**config.mk**
```make
export PLATFORM = asap7
export DESIGN_NAME = pipeline_stall_ctrl
export DESIGN_NICKNAME = d
export VERILOG_FILES = /design/src/rtl/pipeline_stall_ctrl.sv
export SDC_FILE = /design/constraint.sdc
export NUM_CORES = 1
export LEC_CHECK = 0
export ABC_AREA = 1
export BUFFER_PORTS_ARGS = -buffer_cell BUFx2_ASAP7_75t_R
export CAP_MARGIN = 20
export CORE_UTILIZATION = 60
export CORNER = BC
export CTS_BUF_LIST = BUFx4_ASAP7_75t_R BUFx8_ASAP7_75t_R
export DETAILED_ROUTE_END_ITERATION = 16
export PLACE_DENSITY = 0.93
export SLEW_MARGIN = 30
export SYNTH_ARGS = -nofsm -noshare
export SYNTH_HDL_FRONTEND = slang
export SYNTH_SLANG_ARGS = --single-unit
```
**constraint.sdc**
```tcl
# times in ps, capacitances in fF
create_clock -name clk -period 530 [get_ports clk]
set_clock_uncertainty 5 [all_clocks]
set_input_delay 53 -clock clk [delete_from_list [all_inputs] [get_ports clk]]
set_output_delay 53 -clock clk [all_outputs]
set_load 0.5 [all_outputs]
```
**src/rtl/pipeline_stall_ctrl.sv**
```systemverilog
// Stall/flush sequencer for the 5-stage pipeline: merges load-use, branch and
// DMEM-wait hazards into per-stage enables, with a DMEM timeout FSM and perf counters.
module pipeline_stall_ctrl #(
    parameter int unsigned MAX_WAIT = 8,
    parameter int unsigned CNT_W    = 16
) (
    input  logic             clk,
    input  logic             rst,
    input  logic             data_nstall_i,
    input  logic             branch_taken_i,
    input  logic             ex_mem_req_i,
    input  logic             dmem_ready_i,
    output logic             pc_write_o,
    output logic             if_id_write_o,
    output logic             if_id_flush_o,
    output logic             id_ex_write_o,
    output logic             id_ex_flush_o,
    output logic             ex_mem_write_o,
    output logic             mem_wb_bubble_o,
    output logic             mem_err_o,
    output logic [CNT_W-1:0] stall_cnt_o,
    output logic [CNT_W-1:0] flush_cnt_o
);

    localparam int unsigned WAIT_W = 8;

    typedef enum logic [1:0] {
        ST_RUN   = 2'd0,
        ST_DWAIT = 2'd1,
        ST_ERR   = 2'd2
    } state_e;

    typedef enum logic [1:0] {
        DEC_NORMAL  = 2'd0,
        DEC_LOADUSE = 2'd1,
        DEC_BRANCH  = 2'd2,
        DEC_FREEZE  = 2'd3
    } dec_e;

    typedef struct packed {
        logic pc_write;
        logic if_id_write;
        logic if_id_flush;
        logic id_ex_write;
        logic id_ex_flush;
        logic ex_mem_write;
        logic mem_wb_bubble;
    } ctrl_t;

    state_e            state_q, state_d;
    logic [WAIT_W-1:0] wait_cnt_q, wait_cnt_d;
    logic              mem_err_q, mem_err_d;
    logic [CNT_W-1:0]  stall_cnt_q, stall_cnt_d;
    logic [CNT_W-1:0]  flush_cnt_q, flush_cnt_d;

    logic  freeze_c;
    dec_e  dec_c;
    ctrl_t ctrl_c;

    // Hazard priority: a pending memory access freezes everything, a taken branch
    // squashes whatever a load-use stall would have held.
    assign freeze_c = ex_mem_req_i && !dmem_ready_i;

    always_comb begin
        dec_c = DEC_NORMAL;
        if (freeze_c) begin
            dec_c = DEC_FREEZE;
        end else if (branch_taken_i) begin
            dec_c = DEC_BRANCH;
        end else if (!data_nstall_i) begin
            dec_c = DEC_LOADUSE;
        end
    end

    // State register
    always_ff @(posedge clk) begin
        if (rst) begin
            state_q     <= ST_RUN;
            wait_cnt_q  <= '0;
            mem_err_q   <= 1'b0;
            stall_cnt_q <= '0;
            flush_cnt_q <= '0;
        end else begin
            state_q     <= state_d;
            wait_cnt_q  <= wait_cnt_d;
            mem_err_q   <= mem_err_d;
            stall_cnt_q <= stall_cnt_d;
            flush_cnt_q <= flush_cnt_d;
        end
    end

    // Next-state: DMEM wait tracking and timeout
    always_comb begin
        state_d    = state_q;
        wait_cnt_d = wait_cnt_q;
        mem_err_d  = mem_err_q;
        unique case (state_q)
            ST_RUN: begin
                if (freeze_c) begin
                    state_d    = ST_DWAIT;
                    wait_cnt_d = WAIT_W'(1);
                end
            end
            ST_DWAIT: begin
                if (!freeze_c) begin
                    state_d    = ST_RUN;
                    wait_cnt_d = '0;
                end else if (wait_cnt_q == WAIT_W'(MAX_WAIT)) begin
                    state_d   = ST_ERR;
                    mem_err_d = 1'b1;
                end else begin
                    wait_cnt_d = wait_cnt_q + WAIT_W'(1);
                end
            end
            ST_ERR: begin
                state_d = ST_ERR;
            end
            default: begin
                state_d    = ST_RUN;
                wait_cnt_d = '0;
            end
        endcase
    end

    // Output decode; reset overrides everything with a full-pipeline bubble
    always_comb begin
        ctrl_c = '{pc_write: 1'b1, if_id_write: 1'b1, if_id_flush: 1'b0,
                   id_ex_write: 1'b1, id_ex_flush: 1'b0, ex_mem_write: 1'b1,
                   mem_wb_bubble: 1'b0};
        if (rst) begin
            ctrl_c = '{pc_write: 1'b0, if_id_write: 1'b0, if_id_flush: 1'b1,
                       id_ex_write: 1'b0, id_ex_flush: 1'b1, ex_mem_write: 1'b0,
                       mem_wb_bubble: 1'b1};
        end else if (state_q == ST_ERR) begin
            ctrl_c = '{pc_write: 1'b0, if_id_write: 1'b0, if_id_flush: 1'b0,
                       id_ex_write: 1'b0, id_ex_flush: 1'b0, ex_mem_write: 1'b0,
                       mem_wb_bubble: 1'b1};
        end else begin
            unique case (dec_c)
                DEC_FREEZE: begin
                    ctrl_c.pc_write      = 1'b0;
                    ctrl_c.if_id_write   = 1'b0;
                    ctrl_c.id_ex_write   = 1'b0;
                    ctrl_c.ex_mem_write  = 1'b0;
                    ctrl_c.mem_wb_bubble = 1'b1;
                end
                DEC_BRANCH: begin
                    ctrl_c.if_id_flush = 1'b1;
                    ctrl_c.id_ex_flush = 1'b1;
                end
                DEC_LOADUSE: begin
                    ctrl_c.pc_write    = 1'b0;
                    ctrl_c.if_id_write = 1'b0;
                    ctrl_c.id_ex_flush = 1'b1;
                end
                default: begin
                    ctrl_c.pc_write = 1'b1;
                end
            endcase
        end
    end

    // Saturating performance counters, frozen once the pipeline has errored out
    always_comb begin
        stall_cnt_d = stall_cnt_q;
        flush_cnt_d = flush_cnt_q;
        if (state_q != ST_ERR) begin
            if (!ctrl_c.pc_write && (stall_cnt_q != {CNT_W{1'b1}})) begin
                stall_cnt_d = stall_cnt_q + CNT_W'(1);
            end
            if ((dec_c == DEC_BRANCH) && (flush_cnt_q != {CNT_W{1'b1}})) begin
                flush_cnt_d = flush_cnt_q + CNT_W'(1);
            end
        end
    end

    assign pc_write_o      = ctrl_c.pc_write;
    assign if_id_write_o   = ctrl_c.if_id_write;
    assign if_id_flush_o   = ctrl_c.if_id_flush;
    assign id_ex_write_o   = ctrl_c.id_ex_write;
    assign id_ex_flush_o   = ctrl_c.id_ex_flush;
    assign ex_mem_write_o  = ctrl_c.ex_mem_write;
    assign mem_wb_bubble_o = ctrl_c.mem_wb_bubble;
    assign mem_err_o       = mem_err_q;
    assign stall_cnt_o     = stall_cnt_q;
    assign flush_cnt_o     = flush_cnt_q;

endmodule

```
**asap7_excerpts/config.mk**
```make
# From asap7/config.mk (excerpt)
# A value set with ?= is a default, which the design's own settings replace.
export DONT_USE_CELLS          = *x1p*_ASAP7* *xp*_ASAP7*
export DONT_USE_CELLS          += SDF* ICG*
export IO_PLACER_H             ?= M4
export IO_PLACER_V             ?= M5
export MIN_ROUTING_LAYER       ?= M2
export MIN_CLK_ROUTING_LAYER   ?= M4
export MAX_ROUTING_LAYER       ?= M7
```
**asap7_excerpts/tech.lef**
```lef
# From asap7/lef/asap7_tech_1x_201209.lef (excerpt)
LAYER M1
  TYPE ROUTING ;
  DIRECTION VERTICAL ;
  PITCH 0.036 ;
  WIDTH 0.018 ;
END M1
LAYER M2
  TYPE ROUTING ;
  DIRECTION HORIZONTAL ;
  WIDTH 0.018 ;
  PITCH 0.045 0.036 ;
END M2
LAYER M3
  TYPE ROUTING ;
  DIRECTION VERTICAL ;
  PITCH 0.036 ;
  WIDTH 0.018 ;
END M3
LAYER M4
  TYPE ROUTING ;
  DIRECTION HORIZONTAL ;
  PITCH 0.048 ;
  WIDTH 0.024 ;
END M4
LAYER M5
  TYPE ROUTING ;
  DIRECTION VERTICAL ;
  PITCH 0.048 ;
  WIDTH 0.024 ;
END M5
LAYER M6
  TYPE ROUTING ;
  DIRECTION HORIZONTAL ;
  PITCH 0.064 ;
  WIDTH 0.032 ;
END M6
LAYER M7
  TYPE ROUTING ;
  DIRECTION VERTICAL ;
  PITCH 0.064 ;
  WIDTH 0.032 ;
  TYPE ROUTING ;
  DIRECTION VERTICAL ;
END M7
# From asap7/lef/asap7sc7p5t_28_R_1x_220121a.lef (excerpt)
SITE asap7sc7p5t
  CLASS CORE ;
  SIZE 0.054 BY 0.270 ;
END asap7sc7p5t
```
**asap7_excerpts/setRC.tcl**
```tcl
# From asap7/setRC.tcl (excerpt)
# Resistance in kohm and capacitance in fF, per um of wire. Final timing uses extracted values instead.
set_layer_rc -layer M2 -resistance 4.62311E-02 -capacitance 1.84542E-01
set_layer_rc -layer M3 -resistance 3.63251E-02 -capacitance 1.53955E-01
set_layer_rc -layer M4 -resistance 2.03083E-02 -capacitance 1.89434E-01
set_layer_rc -layer M5 -resistance 1.93005E-02 -capacitance 1.71593E-01
set_layer_rc -layer M6 -resistance 1.18619E-02 -capacitance 1.76146E-01
set_layer_rc -layer M7 -resistance 1.25311E-02 -capacitance 1.47030E-01
set_wire_rc -signal -resistance 3.23151E-02 -capacitance 1.73323E-01
set_wire_rc -clock -resistance 5.13971E-02 -capacitance 1.44549E-01
```
**asap7_excerpts/cells.lib**
```liberty
/* Parts of the Liberty data used for synthesis and timing (excerpt, values as in the source). It
   holds, for a selection of cell families, the type with the most instances after synthesis (run
   1). Some cells of the worst setup path after layout (run 1) are included. Delay tables are given
   for some arcs of that path. Where several tables fit an arc's edges, the slowest sets its delay;
   tables that set no delay on this path are left out. All files have the units and conditions of
   the first. Everything else is left out. */
/* asap7/lib/NLDM/asap7sc7p5t_AO_RVT_FF_nldm_211120.lib.gz */
library (asap7sc7p5t_AO_RVT_FF_nldm_211120) {
  delay_model : table_lookup;
  capacitive_load_unit (1,ff);
  leakage_power_unit : "1pW";
  time_unit : "1ps";
  voltage_unit : "1V";
  nom_temperature : 0;
  nom_voltage : 0.77;
  operating_conditions (PVT_0P77V_0C) {
    process : 1;
    temperature : 0;
    voltage : 0.77;
  }
  lu_table_template (delay_template_7x7_x1) {
    variable_1 : input_net_transition;
    variable_2 : total_output_net_capacitance;
  }
  cell (AO21x1_ASAP7_75t_R) {
    area : 0.08748;
    pin (Y) {
      direction : output;
      function : "(A1 * A2) + (B)";
      timing () {
        related_pin : "B";
        timing_sense : positive_unate;
        timing_type : combinational;
        when : "(!A1 * A2)";
        cell_rise (delay_template_7x7_x1) {
          index_1 ("5, 10, 20, 40, 80, 160, 320");
          index_2 ("0.72, 1.44, 2.88, 5.76, 11.52, 23.04, 46.08");
          values ( \
            "10.343, 12.4777, 16.3956, 24.0208, 39.1377, 69.298, 129.574", \
            "11.8318, 13.9384, 17.8686, 25.4949, 40.6422, 70.8095, 131.094", \
            "13.9533, 16.1035, 20.0729, 27.7224, 42.8609, 73.0289, 133.312", \
            "16.7949, 18.9545, 22.9151, 30.5959, 45.7958, 75.9679, 136.258", \
            "20.3276, 22.5761, 26.5879, 34.2678, 49.4493, 79.7124, 140.036", \
            "24.4726, 26.9243, 31.0385, 38.7229, 53.9251, 84.197, 144.622", \
            "28.6874, 31.5124, 35.9731, 43.7917, 58.9716, 89.3005, 149.705" \
          );
        }
      }
    }
    pin (A1) {
      direction : input;
      capacitance : 0.620008;
      rise_capacitance : 0.620008;
      fall_capacitance : 0.611597;
    }
    pin (A2) {
      direction : input;
      capacitance : 0.634173;
      rise_capacitance : 0.634173;
      fall_capacitance : 0.634001;
    }
    pin (B) {
      direction : input;
      capacitance : 0.634463;
      rise_capacitance : 0.626818;
      fall_capacitance : 0.634463;
    }
  }
  cell (AOI21x1_ASAP7_75t_R) {
    area : 0.11664;
    leakage_power () {
      value : 80.7926;
    }
    pin (Y) {
      direction : output;
      function : "(!A1 * !B) + (!A2 * !B)";
    }
    pin (A1) {
      direction : input;
      capacitance : 1.23979;
      rise_capacitance : 1.22328;
      fall_capacitance : 1.23979;
    }
    pin (A2) {
      direction : input;
      capacitance : 1.08977;
      rise_capacitance : 1.08884;
      fall_capacitance : 1.08977;
    }
    pin (B) {
      direction : input;
      capacitance : 1.24162;
      rise_capacitance : 1.24162;
      fall_capacitance : 1.23913;
    }
  }
}
/* asap7/lib/NLDM/asap7sc7p5t_INVBUF_RVT_FF_nldm_220122.lib.gz */
library (asap7sc7p5t_INVBUF_RVT_FF_nldm_211120) {
  lu_table_template (delay_template_7x7_x1) {
    variable_1 : input_net_transition;
    variable_2 : total_output_net_capacitance;
  }
  cell (BUFx3_ASAP7_75t_R) {
    area : 0.08748;
    pin (Y) {
      direction : output;
      function : "A";
      timing () {
        related_pin : "A";
        timing_sense : positive_unate;
        timing_type : combinational;
        cell_fall (delay_template_7x7_x1) {
          index_1 ("5, 10, 20, 40, 80, 160, 320");
          index_2 ("1.44, 2.88, 5.76, 11.52, 23.04, 46.08, 92.16");
          values ( \
            "12.1753, 13.7857, 16.5021, 21.2998, 30.376, 48.2728, 83.9723", \
            "13.7892, 15.4008, 18.1104, 22.91, 31.9999, 49.9048, 85.5989", \
            "16.8735, 18.4813, 21.196, 26.0084, 35.091, 52.977, 88.6855", \
            "21.4569, 23.1935, 26.0286, 30.9357, 40.0614, 57.9568, 93.6266", \
            "27.9178, 29.7985, 32.795, 37.8172, 47.0131, 64.9496, 100.498", \
            "36.7644, 38.8452, 42.1467, 47.4446, 56.6964, 74.5096, 110.114", \
            "49.6091, 51.953, 55.6697, 61.3955, 71.0156, 88.8578, 124.479" \
          );
        }
      }
    }
    pin (A) {
      direction : input;
      capacitance : 0.693513;
      rise_capacitance : 0.693366;
      fall_capacitance : 0.693513;
    }
  }
  cell (INVx1_ASAP7_75t_R) {
    area : 0.04374;
    leakage_power () {
      value : 32.6162;
    }
    pin (Y) {
      direction : output;
      function : "!A";
    }
    pin (A) {
      direction : input;
      capacitance : 0.683716;
      rise_capacitance : 0.683678;
      fall_capacitance : 0.683716;
    }
  }
}
/* asap7/lib/NLDM/asap7sc7p5t_SIMPLE_RVT_FF_nldm_211120.lib.gz */
library (asap7sc7p5t_SIMPLE_RVT_FF_nldm_250407) {
  lu_table_template (delay_template_7x7) {
    variable_1 : input_net_transition;
    variable_2 : total_output_net_capacitance;
  }
  cell (NAND2x1_ASAP7_75t_R) {
    area : 0.08748;
    cell_leakage_power : 73.0228;
    leakage_power () {
      value : 73.0228;
    }
    pin (Y) {
      direction : output;
      function : "(!A) + (!B)";
      timing () {
        related_pin : "A";
        timing_sense : negative_unate;
        timing_type : combinational;
        cell_rise (delay_template_7x7) {
          index_1 ("5, 10, 20, 40, 80, 160, 320");
          index_2 ("0.72, 1.44, 2.88, 5.76, 11.52, 23.04, 46.08");
          values ( \
            "7.75494, 9.7572, 13.6493, 21.2951, 36.4812, 66.7706, 127.311", \
            "9.39398, 11.4082, 15.3268, 23.0008, 38.2052, 68.507, 129.047", \
            "12.2943, 14.6909, 18.764, 26.4519, 41.6977, 72.0438, 132.584", \
            "16.4925, 19.5726, 24.8797, 33.49, 48.736, 79.0879, 139.679", \
            "22.6271, 26.6672, 33.6571, 44.9163, 62.784, 93.2773, 153.858", \
            "31.9254, 37.2873, 46.4897, 61.2265, 84.8613, 121.191, 182.38", \
            "47.13, 54.009, 65.6682, 85.2453, 116.418, 164.373, 238.201" \
          );
        }
      }
    }
    pin (A) {
      direction : input;
      capacitance : 1.07898;
      rise_capacitance : 1.07898;
      fall_capacitance : 1.04531;
    }
    pin (B) {
      direction : input;
      capacitance : 1.08055;
      rise_capacitance : 1.07894;
      fall_capacitance : 1.08055;
    }
  }
  cell (NOR2x1_ASAP7_75t_R) {
    area : 0.08748;
    cell_leakage_power : 45.8729;
    leakage_power () {
      value : 45.8729;
    }
    pin (Y) {
      direction : output;
      function : "(!A * !B)";
    }
    pin (A) {
      direction : input;
      capacitance : 1.08944;
      rise_capacitance : 1.05275;
      fall_capacitance : 1.08944;
    }
    pin (B) {
      direction : input;
      capacitance : 1.10419;
      rise_capacitance : 1.10419;
      fall_capacitance : 1.10223;
    }
  }
}
/* asap7/lib/NLDM/asap7sc7p5t_SEQ_RVT_FF_nldm_220123.lib */
library (asap7sc7p5t_SEQ_RVT_FF_nldm_220123) {
  cell (DFFHQNx1_ASAP7_75t_R) {
    area : 0.2916;
    leakage_power () {
      value : 150.698;
    }
    pin (QN) {
      direction : output;
      function : "IQN";
    }
    pin (CLK) {
      direction : input;
      capacitance : 0.52201;
      rise_capacitance : 0.517449;
      fall_capacitance : 0.52201;
    }
    pin (D) {
      direction : input;
      capacitance : 0.62135;
      rise_capacitance : 0.62135;
      fall_capacitance : 0.619256;
    }
    ff (IQN,IQNN) {
      clocked_on : "CLK";
      next_state : "!D";
    }
  }
}
```
Word-level counts from Yosys, hierarchy flattened
Index checks and enable logic that the tools add are counted.

Word-level logic and storage cells: 52. Flip-flop bits (word level): 43. Input port bits: 6. Output and inout bits: 40.

Equality and inequality tests: 12. Reductions and logical operators: 13. Bitwise operators: 1. Muxes and demuxes: 18. Add/sub/neg operators: 3.

Operator list (count): $add A16 B1 Y16 const B (2); $ne A16 B16 Y1 const B (2); $mux W8 (3); $pmux W8 S3 (1); $mux W7 (2); $mux W2 (6); $add A8 B1 Y8 const B (1); $eq A8 B4 Y1 const B (1); $eq A2 B2 Y1 const B (3); $ne A3 B3 Y1 const B (2); $pmux W2 S3 (1); $reduce_and A2 Y1 (3); $reduce_and A3 Y1 (2); $mux W1 (5); $eq A2 B1 Y1 const B (2); $ne A2 B2 Y1 const B (2); $reduce_or A2 Y1 (2); $logic_and A1 B1 Y1 (3); $logic_not A1 Y1 (2); $logic_not A2 Y1 (1); $not A1 Y1 (1).

Depth between registers and ports, before layout
Gate-level depths: netlist (run 1).

Depth after elaboration: 11. Mapped depth: 9. Mapped depth without buffers: 9.

Least setup slack after synthesis (run 1)
Ideal clock, no wire load.

Path type: flip-flop to flip-flop. Start point: register stall_cnt_q[0], in the netlist stall_cnt_o[0]. End point: register stall_cnt_q[6], in the netlist stall_cnt_o[6]. Path slack: 315.6 ps. Buffers on the path: 1. Required time: 510.1 ps. Arrival time: 194.5 ps. Stages on the path, launching flop included: 10. Period minus slack after synthesis: 214.4 ps. Library setup time: 14.9 ps. Path through: DFFHQNx1 -> NOR2x2 -> NAND2x2 -> NOR2x2 -> NAND2x2 -> NAND2x2 -> NOR2x2 -> BUFx12f -> NAND2x1 -> AOI21x1.

Cells in the longest elaborated chain, start to end: 3. Elaborated cells between the ends (all ways): 4. Classes of those cells: 1 x add/sub; 1 x eq/ne; 2 x reduce/logical.

RTL lines: start, declared (RTL line 53) `logic [CNT_W-1:0] stall_cnt_q, stall_cnt_d;`; start signal, assigned (RTL line 87) `stall_cnt_q <= stall_cnt_d;`; parallel branches: the longest is 3 deep, another holds $add A16 B1 Y16.

Several ways; the timed one is not identified. A chain may end at the register's enable or synchronous reset.

Final worst setup path (run 1)
Start point: input port rst. End point: output port id_ex_flush_o.

Cells in the longest elaborated chain, start to end: 1.

RTL lines: start, declared (RTL line 8) `input logic rst,`; $mux W7 (RTL line 130) `if (rst) begin`; end, declared (RTL line 17) `output logic id_ex_flush_o,`.

No other way between the ends.

Cells and area after synthesis (run 1), for the excerpt's cell types
Cells by type: NAND2x1 (count 71, total area 6.211 sq um); INVx1 (count 59, total area 2.581 sq um); NOR2x1 (count 50, total area 4.374 sq um); DFFHQNx1 (count 43, total area 12.539 sq um); AOI21x1 (count 33, total area 3.849 sq um); AO21x1 (count 8, total area 0.700 sq um); BUFx3 (count 1, total area 0.087 sq um); other types (21) (count 89, total area 10.570 sq um); all cells (count 354, total area 40.911 sq um).

Cell delays on the worst setup path of the routed design (run 1)
With extracted wires. A load is pins plus wire; the timer also models wire resistance, so a delay can differ from the table's value at that load.

Path type: input port to output port. Arrival at the input port: 53.0 ps.

Arc by arc: BUFx2 (arc A to Y, edge in and out rise to rise, wire delay to the input 0.0 ps, input transition 0.1 ps, load 27.10 fF, cell delay 43.1 ps, arrival at the output 96.1 ps); INVx1 (arc A to Y, edge in and out rise to fall, wire delay to the input 7.3 ps, input transition 92.1 ps, load 2.17 fF, cell delay 21.1 ps, arrival at the output 124.5 ps); BUFx3 (arc A to Y, edge in and out fall to fall, wire delay to the input 0.1 ps, input transition 28.9 ps, load 31.73 fF, cell delay 41.8 ps, arrival at the output 166.4 ps); NAND2x1 (arc A to Y, edge in and out fall to rise, wire delay to the input 2.7 ps, input transition 61.2 ps, load 1.34 fF, cell delay 22.8 ps, arrival at the output 191.9 ps); AO21x1 (arc B to Y, edge in and out rise to rise, wire delay to the input 0.1 ps, input transition 24.1 ps, load 0.71 fF, cell delay 14.5 ps, arrival at the output 206.5 ps); BUFx2 (arc A to Y, edge in and out rise to rise, wire delay to the input 0.1 ps, input transition 7.9 ps, load 0.71 fF, cell delay 12.5 ps, arrival at the output 219.1 ps).

Arrival time: 219.2 ps. Required time: 472.0 ps. Path slack: 252.8 ps.

==> results.json, run 1 <==
{
  "clk_latency_ps": 43,
  "fmax_mhz": 3610,
  "die-area_um2": 105,
  "grt_most_used_layer": "M2",
  "finalSetupViolations": 0,
  "seq_area_um2": 12.5,
  "dp_hpwl_um": 533,
  "detailedPlace.worstSlack_ps": 257,
  "gp_congestion": 0.525,
  "end_kind": "output pin",
  "yosysSeqAreaShare_pct": 30.6,
  "p_per_area_nw_per_um2": 4950,
  "status": "finished clean",
  "drt_pass1_iterations": 3,
  "cts_root_buffer": "BUFx4",
  "cts_hold_buf": 0,
  "grt_max_degree": 26,
  "netlist.area_leader.share_pct": 30.6,
  "finalCritPeriodShare_pct": 52.3,
  "antennaDiodeCount": 0,
  "clk_pin_slew_ps": 20,
  "crit_arrival_ps": 219,
  "path_common_cell": "BUFx2",
  "area_growth_pct": 12.6,
  "tightestPinTransition_ps": 92.4,
  "nFillCells": 355,
  "core_area_um2": 66.5,
  "rsz0062_at_grt": "no",
  "ys_seq_elements": 43,
  "clockBufferDepth": 2,
  "io_buffers": 45,
  "cp_max_fo": 25,
  "leakage_uw": 0.0272,
  "fin_tns_setup_ps": 0,
  "wl_um": 656,
  "die_h_um": 10.3,
  "grt_pass1_wl_um": 1140,
  "synthXorXnorAreaFrac_pct": 2.74,
  "max_cap_viol_count": 0,
  "ys_warn_count": 1,
  "synth_area_per_cell_um2": 0.116,
  "cts_made_buffers": 5,
  "grt_util_all_layers_pct": 8.32,
  "critical_path_required_ps": 472,
  "synthTopCellsByCount": "NAND2x1 (71), INVx1 (59), NOR2x1 (50)",
  "setup_slack_ps": 253,
  "synth-adder-area-share_pct": 0,
  "post-cts-setup-buffer-count": 0,
  "hold_path_class": "reg -> reg",
  "crit_family": "buffers and inverters",
  "slowest_stage": "BUFx2",
  "cp.buffers_inverters": 4,
  "syn-num-nets": 360,
  "final_hold_viol_count": 0,
  "syn_area_um2": 40.9,
  "multi_input_comb_area_um2": 24.7,
  "pin_count": 46,
  "grt_overflow": 0,
  "fin_nets": 405,
  "irDropWorstVdd_v": 0.00235,
  "dieWidth_um": 10.3,
  "drt-initial-drc-count": 74,
  "critPathLaunchType": "input pin",
  "cts_htree_levels": 2,
  "synth_top_area_cell": "DFFHQNx1",
  "synth_simple_gate_area_share_pct": 39.5,
  "grt_use_m3_pct": 17.2,
  "yosys-top-cells-area": "DFFHQNx1 (31%), NAND2x1 (15%), NOR2x1 (11%)",
  "via_per_inst": 6.04,
  "synth_comb_area_leader": "simple AND/OR/NAND/NOR gates",
  "wire_per_inst_um": 1.43,
  "start_util_pct": 61.5,
  "synth_compound_area_share_pct": 18.2,
  "period_needed_ps": 277,
  "drc": 0,
  "critPathKind": "in -> out",
  "placementRows": 30,
  "synth_cell_types": 28,
  "max-slew-margin-rel_pct": 71.1,
  "dr_total_vias": 2778,
  "clock_sinks": 43,
  "ys.flop_type": "DFFHQNx1",
  "slew_viol_final": 0,
  "synthArstFlopShare_pct": 0,
  "cts_tree": "built",
  "use_m2_pct": 18.2,
  "synth_most_common_cell": "NAND2x1",
  "postRouteAntennaNets": 0,
  "grt_pass1_vias": 2707,
  "max_stage_delay_ps": 43,
  "grt_util_m4_pct": 2.75,
  "layout-drive-gt1-share_pct": 24.0,
  "cts_resized": 0,
  "syn_inst": 354,
  "crit_chain": "BUFx2 > INVx1 > BUFx3 > NAND2x1 > AO21x1 > BUFx2"
}
## worst register-to-register path, delay by kind of cell, from the launching register on
family,cells,stage delay (ps)
compound gates,1,10
flops,1,53
simple gates,7,155
## kinds of logic (layout without fill, tap and decap cells)
group	count (synthesis)	in the layout
AND/OR/NAND/NOR	168	168
buffers and inverters	70	116
AO/OA/AOI/OAI	66	66
flip-flops	43	43
XOR/XNOR	7	7
## power by group
part           switching (uW)  internal (uW)  total [uW]
combinational            18.6           11.3        29.9
sequential               2.83            124         127
clock                    39.3           32.2        71.5
total                    60.7            167         228
## registers in the layout, indices dropped and copies added, names as in the netlist
signal       flops
flush_cnt_o     16
mem_err_o        1
stall_cnt_o     16
state_q          2
wait_cnt_q       8
## metal layers
layer  share of wire, %  wire length [um]
M2                   38               252
M3                   49               324
M4                  8.1                53
M5                  4.0                26
M6                    0                 0
M7                    0                 0
## final timing paths
path,startpoint,to,slack [ps],cells after the start
max,rst,id_ex_flush_o,253,6
min,flush_cnt_o[7],flush_cnt_o[7],35,1
min reg2reg,flush_cnt_o[7],flush_cnt_o[7],35,1
max reg2reg,stall_cnt_o[0],stall_cnt_o[12],294,8
## cell usage in the layout, fill, tap and decap left out, types with 3 or more instances in the layout
cell type and count:
NAND2x2 5, DFFHQNx1 43, NOR2x1 50, XOR2x2 7, BUFx2 45, AO21x1 8
INVx1 59, AND3x1 7, OA21x2 5, AOI21x1 33, BUFx4 7, NAND3x1 6
NOR2x2 7, OAI21x1 17, NOR3x1 3, AND2x2 10, OR2x2 4, NAND2x1 71
## layout make-up
type	count	area share (%)
Clock buffer	7	1.55
Multi-Input combinational cell	241	53.7
Tap cell	60	3.80
Sequential cell	43	27.2
Timing Repair Buffer	47	7.75
Clock inverter	1	0.127
Inverter	61	5.89
## stage by stage
stage	instances	cell area, um2	hold WS, ps	utilization [%]	total power [uW]
after floorplan	354	40.9	33.0	-	157
after global placement	451	45.1	34.6	67.8	160
after detailed placement	452	45.3	34.5	68.1	162
after CTS	460	46.1	34.7	69.3	229
after global routing	460	46.1	36.3	69.3	234
final	460	46.1	34.7	69.3	228
Power figures use the tool's default switching activity.
==> run 2: changes to the inputs <==
--- a/config.mk
+++ b/config.mk
@@ -5,14 +5,14 @@
 export SDC_FILE = /design/constraint.sdc
 export NUM_CORES = 1
 export LEC_CHECK = 0
-export ABC_AREA = 1
+export ABC_AREA = 0
 export BUFFER_PORTS_ARGS = -buffer_cell BUFx2_ASAP7_75t_R
 export CAP_MARGIN = 20
-export CORE_UTILIZATION = 60
+export CORE_UTILIZATION = 58
 export CORNER = BC
 export CTS_BUF_LIST = BUFx4_ASAP7_75t_R BUFx8_ASAP7_75t_R
 export DETAILED_ROUTE_END_ITERATION = 16
-export PLACE_DENSITY = 0.93
+export PLACE_DENSITY = 0.92
 export SLEW_MARGIN = 30
 export SYNTH_ARGS = -nofsm -noshare
 export SYNTH_HDL_FRONTEND = slang
==> constraint.sdc (replaced) <==
# times in ps, capacitances in fF
create_clock -name clk -period 268 [get_ports clk]
set_clock_uncertainty 5 [all_clocks]
set_input_delay 26.8 -clock clk [delete_from_list [all_inputs] [get_ports clk]]
set_output_delay 26.8 -clock clk [all_outputs]
set_load 0.5 [all_outputs]
==> run 2 against run 1 <==
Net effect: cell count down 23%; hold slack worse by 30 ps; sequential power up 96%; critical path depth unchanged; register-to-register slack worse by 250 ps.
==> results.json, run 2 <==
{
  "grt_overflow": 0,
  "synthArstFlopShare_pct": 0,
  "synth_top_area_cell": "DFFHQNx1",
  "fin_tns_setup_ps": 0,
  "fmax_mhz": 4380,
  "grt_util_all_layers_pct": 7.99,
  "dieWidth_um": 9.55,
  "placementRows": 27,
  "area_growth_pct": 13.8,
  "syn-num-nets": 265,
  "cp_max_fo": 12,
  "clockPowerShare_pct": 32.2,
  "final_hold_viol_count": 0,
  "fin_nets": 307,
  "cts_root_buffer": "BUFx4",
  "crit_arrival_ps": 258,
  "cts_htree_levels": 2,
  "leakage_uw": 0.0230,
  "yosys-top-cells-area": "DFFHQNx1 (38%), INVx1 (5.8%), AND3x1 (5.0%)",
  "core_area_um2": 54.7,
  "antennaDiodeCount": 0,
  "drc": 0,
  "cts_resized": 0,
  "drt_pass1_iterations": 4,
  "end_kind": "flop",
  "ys_warn_count": 1,
  "grt_pass1_vias": 2205,
  "synth_cell_types": 32,
  "clk_latency_ps": 43,
  "clock_sinks": 43,
  "p_int_uw": 322,
  "period_needed_ps": 228,
  "cts_tree": "built",
  "max_cap_viol_count": 0,
  "fin_util_pct": 68.7,
  "die_h_um": 9.55,
  "p_seq_share_pct": 57.6,
  "dp_hpwl_um": 440,
  "whs_ps": 4.32,
  "netlist.area_leader.share_pct": 37.9,
  "slew_viol_final": 0,
  "p_comb_share_pct": 10.2,
  "critPathLaunchType": "flop",
  "layout_commonest_cell": "BUFx2",
  "detailedPlace.worstSlack_ps": 37.9,
  "synth_most_common_cell": "INVx1",
  "syn_inst": 259,
  "grt_pass1_wl_um": 940,
  "critPathKind": "reg -> reg",
  "clk_pin_slew_ps": 19,
  "tightestPinTransition_ps": 105,
  "finalSetupViolations": 0,
  "syn_area_um2": 33.1,
  "most-common-layout-cells": "BUFx2 (46), INVx1 (44), DFFHQNx1 (43)",
  "grt_max_degree": 21,
  "setup_slack_ps": 39.6,
  "critical_path_required_ps": 298,
  "postRouteAntennaNets": 0,
  "rsz0062_at_grt": "no",
  "clockBufferDepth": 2,
  "synth_area_per_cell_um2": 0.128,
  "status": "finished clean",
  "max-slew-margin-rel_pct": 67.1,
  "io_buffers": 45,
  "pin_count": 46,
  "yosysSeqAreaShare_pct": 37.9,
  "p_sw_uw": 110,
  "start_util_pct": 60.4,
  "dr_total_vias": 2382,
  "irDropWorstVdd_v": 0.00365,
  "drt-initial-drc-count": 60,
  "gp_congestion": 0.545,
  "wire_per_inst_um": 1.59,
  "p_per_area_nw_per_um2": 11500,
  "ys.flop_type": "DFFHQNx1",
  "die-area_um2": 91.2,
  "wl_um": 567,
  "layout-drive-gt1-share_pct": 35.4,
  "switching_share_pct": 25.5,
  "via_per_inst": 6.69,
  "hold_path_class": "in -> reg",
  "synthTopCellsByCount": "INVx1 (44), DFFHQNx1 (43), AND3x1 (19)",
  "finalCritPeriodShare_pct": 85.2,
  "cts_made_buffers": 5,
  "ys_seq_elements": 43
}
[run 2: cell count changes after synthesis, sizes merged, moves of 5 or more]
| cell | previous run | this run |
|---|---|---|
| XNOR2 | 0 | 5 |
| NAND2 | 76 | 12 |
| BUF | 9 | 15 |
| OR3 | 0 | 11 |
| OR4 | 2 | 9 |
| AOI21 | 33 | 8 |
| OA211 | 1 | 11 |
| AO21 | 8 | 16 |
| AND3 | 7 | 22 |
| XOR2 | 7 | 2 |
| NOR2 | 57 | 9 |
| OAI21 | 17 | 10 |
| INV | 61 | 44 |
[run 2: kinds of logic after synthesis]
| kind of cell | count (synthesis) | share of synthesized area (%) |
|---|---|---|
| xor+xnor | 7 | 3.40 |
| buf+inv | 59 | 10.3 |
| flops | 43 | 37.9 |
| compound gates | 58 | 20.0 |
| simple gates | 92 | 28.4 |
[run 2: through the flow]
step / instance area [um2] / power (uW) / cells
finish: 37.6 / 432 / 356
global route: 37.6 / 441 / 356
CTS: 37.6 / 433 / 356
detailed placement: 36.8 / 302 / 347
global placement: 36.8 / 302 / 347
floorplan: 33.1 / 296 / 259
[run 2: power by group through the flow]
stage | Clock [uW] | Sequential, uW | Combinational, uW
after floorplan | 0 | 257 | 38.2
after global placement | 0 | 258 | 43.4
after detailed placement | 0 | 258 | 43.7
after CTS | 140 | 249 | 44.2
after global routing | 146 | 249 | 46.0
final | 139 | 249 | 44.0
[run 2: final timing paths]
path / endpoint / cells past startpoint / slack (ps) / startpoint
worst min register to register: stall_cnt_o[12] / 1 / 35 / stall_cnt_o[12]
worst max-delay path: stall_cnt_o[14] / 6 / 40 / stall_cnt_o[0]
worst max register to register: stall_cnt_o[14] / 6 / 40 / stall_cnt_o[0]
worst min-delay path: wait_cnt_q[1] / 3 / 4 / dmem_ready_i
[run 2: layout make-up]
class | count | area, um2
Clock buffer | 6 | 0.612
Clock inverter | 2 | 0.146
Fill cell | 278 | 17.1
Inverter | 44 | 1.92
Multi-Input combinational cell | 157 | 17.1
Sequential cell | 43 | 12.5
Tap cell | 54 | 1.57
Timing Repair Buffer | 50 | 3.70
[run 2: repair_timing]
item / in CTS / in global routing
setup buffers: 0 / 0
hold buffers: 1 / 0
hold endpoints to repair: 5 / 0
[run 2: worst max-delay path: stages, from the launching register on]
cell	delay [ps]
DFFHQNx1	48
OR5x1	45
OR4x1	28
OA211x2	27
BUFx3	25
NAND3x2	19
AND3x2	22
[run 2: routing by layer]
layer | global-route usage [%] | routed length [um]
M2 | 16.8 | 212
M3 | 16.3 | 275
M4 | 2.53 | 50
M5 | 3.26 | 29
M6 | 0 | 0
M7 | 0 | 0
==> run 3: changes to the inputs <==
--- a/config.mk
+++ b/config.mk
@@ -8,11 +8,11 @@
 export ABC_AREA = 0
 export BUFFER_PORTS_ARGS = -buffer_cell BUFx2_ASAP7_75t_R
 export CAP_MARGIN = 20
-export CORE_UTILIZATION = 58
+export CORE_UTILIZATION = 55
 export CORNER = BC
 export CTS_BUF_LIST = BUFx4_ASAP7_75t_R BUFx8_ASAP7_75t_R
 export DETAILED_ROUTE_END_ITERATION = 16
-export PLACE_DENSITY = 0.92
+export PLACE_DENSITY = 0.89
 export SLEW_MARGIN = 30
 export SYNTH_ARGS = -nofsm -noshare
 export SYNTH_HDL_FRONTEND = slang
==> run 3 against run 2 <==
Net effect: global-route usage decreased by 0.31 points; cell area is 0.23% higher; utilization fell by 4.2 points; non-clock buffer count shrank 1; fmax down 2.9%; hold slack gained 0.66 ps; sequential cell count is the same; combinational power about the same; routed wire length increased by 2.1%; cell count rose by 0.28%; critical path type unchanged; critical endpoint is now stall_cnt_o[0]; largest power group unchanged.
==> results.json, run 3 (synthesis gave the netlist of run 2 again) <==
{
  "dr_total_vias": 2366,
  "grt_pass1_vias": 2243,
  "drt_pass1_iterations": 4,
  "layout_commonest_cell": "BUFx2",
  "wl_m3_um": 284,
  "wl_um": 579,
  "crit_chain": "OR5x1 > OR4x1 > OA211x2 > BUFx6f > XNOR2x2 > AND2x2",
  "route.m4.wl_um": 42,
  "wl_m2_um": 228,
  "end_kind": "flop",
  "instances_no_fill": 357,
  "max-slew-margin-rel_pct": 83.4,
  "via_per_inst": 6.63,
  "io_buffers": 45,
  "postRouteAntennaNets": 0,
  "clockPowerShare_pct": 33.4,
  "grt_util_all_layers_pct": 7.69,
  "grt_max_degree": 24,
  "p_seq_share_pct": 56.6,
  "multi_input_comb_area_um2": 17.1,
  "max_cap_viol_count": 0,
  "most-common-layout-cells": "BUFx2 (46), INVx1 (44), DFFHQNx1 (43)",
  "placed_cells": 348,
  "gp_congestion": 0.526,
  "layout-drive-gt1-share_pct": 35.2,
  "clock_sinks": 43,
  "irDropWorstVdd_v": 0.00276,
  "cts_resized": 0,
  "switching_share_pct": 25.2,
  "slew_viol_final": 0,
  "cts_root_buffer": "BUFx4",
  "fin_util_pct": 64.6,
  "post-cts-setup-buffer-count": 0,
  "finalSetupViolations": 0,
  "leakage_uw": 0.0231,
  "status": "finished clean",
  "rsz0062_at_grt": "no",
  "cts_htree_levels": 2,
  "grt_overflow": 0,
  "cts_made_buffers": 5,
  "antennaDiodeCount": 0,
  "fmax_mhz": 4250,
  "p_int_uw": 329,
  "pin_count": 46,
  "crit_arrival_ps": 268,
  "fin_tns_setup_ps": 0,
  "core_area_um2": 58.4,
  "slowest_stage": "DFFHQNx1",
  "max_stage_delay_ps": 48,
  "critPathLaunchType": "flop",
  "hold_path_class": "in -> reg",
  "placementRows": 28,
  "p_per_area_nw_per_um2": 11700,
  "seq_area_um2": 12.5,
  "p_sw_uw": 111,
  "tightestPinTransition_ps": 53.1,
  "wire_per_inst_um": 1.62,
  "die_h_um": 9.75,
  "clk_latency_ps": 43,
  "critPathKind": "reg -> reg",
  "dr.max_layer_used": "M5",
  "cp_max_fo": 23,
  "die-area_um2": 95.1,
  "cts_tree": "built",
  "clk_pin_slew_ps": 20,
  "dieWidth_um": 9.75,
  "grt_pass1_wl_um": 982,
  "start_util_pct": 56.6,
  "finalCritPeriodShare_pct": 87.8,
  "nFillCells": 336,
  "dp_hpwl_um": 448,
  "p_comb_share_pct": 10.0,
  "drc": 0,
  "period_needed_ps": 235,
  "area_growth_pct": 14.1,
  "drt-initial-drc-count": 62,
  "critical_path_required_ps": 301,
  "final_hold_viol_count": 0,
  "fin_nets": 306,
  "clockBufferDepth": 2
}
[run 3: changes by cell type in the layout (fill, tap and decap cells not counted), sizes merged]
cell	previous run	this run
BUF	56	55
[run 3: path summary, 6_finish.rpt]
check	depth (start not counted)	from	endpoint	slack, ps
worst min register to register	1	stall_cnt_o[12]	stall_cnt_o[12]	35
worst max register to register	6	stall_cnt_o[0]	stall_cnt_o[0]	33
worst min-delay path	3	dmem_ready_i	wait_cnt_q[1]	5
worst max-delay path	6	stall_cnt_o[0]	stall_cnt_o[0]	33
[run 3: what timing repair did]
action	4_1_cts	5_1_grt
hold buffers	1	0
setup endpoints to repair	0	0
endpoints found under the hold margin	5	0
[run 3: area by class of cell]
class,count,area share (%)
clock inverters,2,0.348
repair buffers,49,9.74
multi-input cells,157,45.4
inverters,44,5.10
clock buffers,6,1.82
flip-flops and latches,43,33.3
well taps,56,4.33
[run 3: routing by layer]
| layer | vias up | track usage (%) |
|---|---|---|
| M7 | - | 0 |
| M6 | 0 | 0 |
| M3 | 126 | 15.1 |
| M2 | 1249 | 17.2 |
| M5 | 0 | 2.73 |
| M1 | 954 | - |
| M4 | 37 | 2.28 |
[run 3: metrics by stage]
step | total power [uW] | hold slack, ps | setup WS [ps] | cell area [um2]
2_1_floorplan | 296 | 32.6 | 41.9 | 33.1
3_3_place_gp | 302 | 34.3 | 34.2 | 36.8
3_5_place_dp | 302 | 34.7 | 31.1 | 36.8
4_1_cts | 441 | 4.42 | 35.9 | 37.7
5_1_grt | 450 | 5.22 | 29.3 | 37.7
6_report | 440 | 4.97 | 32.8 | 37.7
[run 3: worst max-delay path, delay by kind of cell, from the launching register on]
kind / cells / cell delay [ps]
XOR/XNOR: 1 / 25
buffers and inverters: 1 / 24
AO/OA/AOI/OAI: 1 / 34
AND/OR/NAND/NOR: 3 / 87
flip-flops: 1 / 48
[run 3: power groups by stage]
| stage | clock [uW] | sequential [uW] | combinational (uW) |
|---|---|---|---|
| after floorplan | 0 | 257 | 38.2 |
| after global placement | 0 | 258 | 43.2 |
| after detailed placement | 0 | 258 | 43.7 |
| after CTS | 148 | 249 | 44.2 |
| after global routing | 155 | 249 | 46.0 |
| final | 147 | 249 | 44.0 |
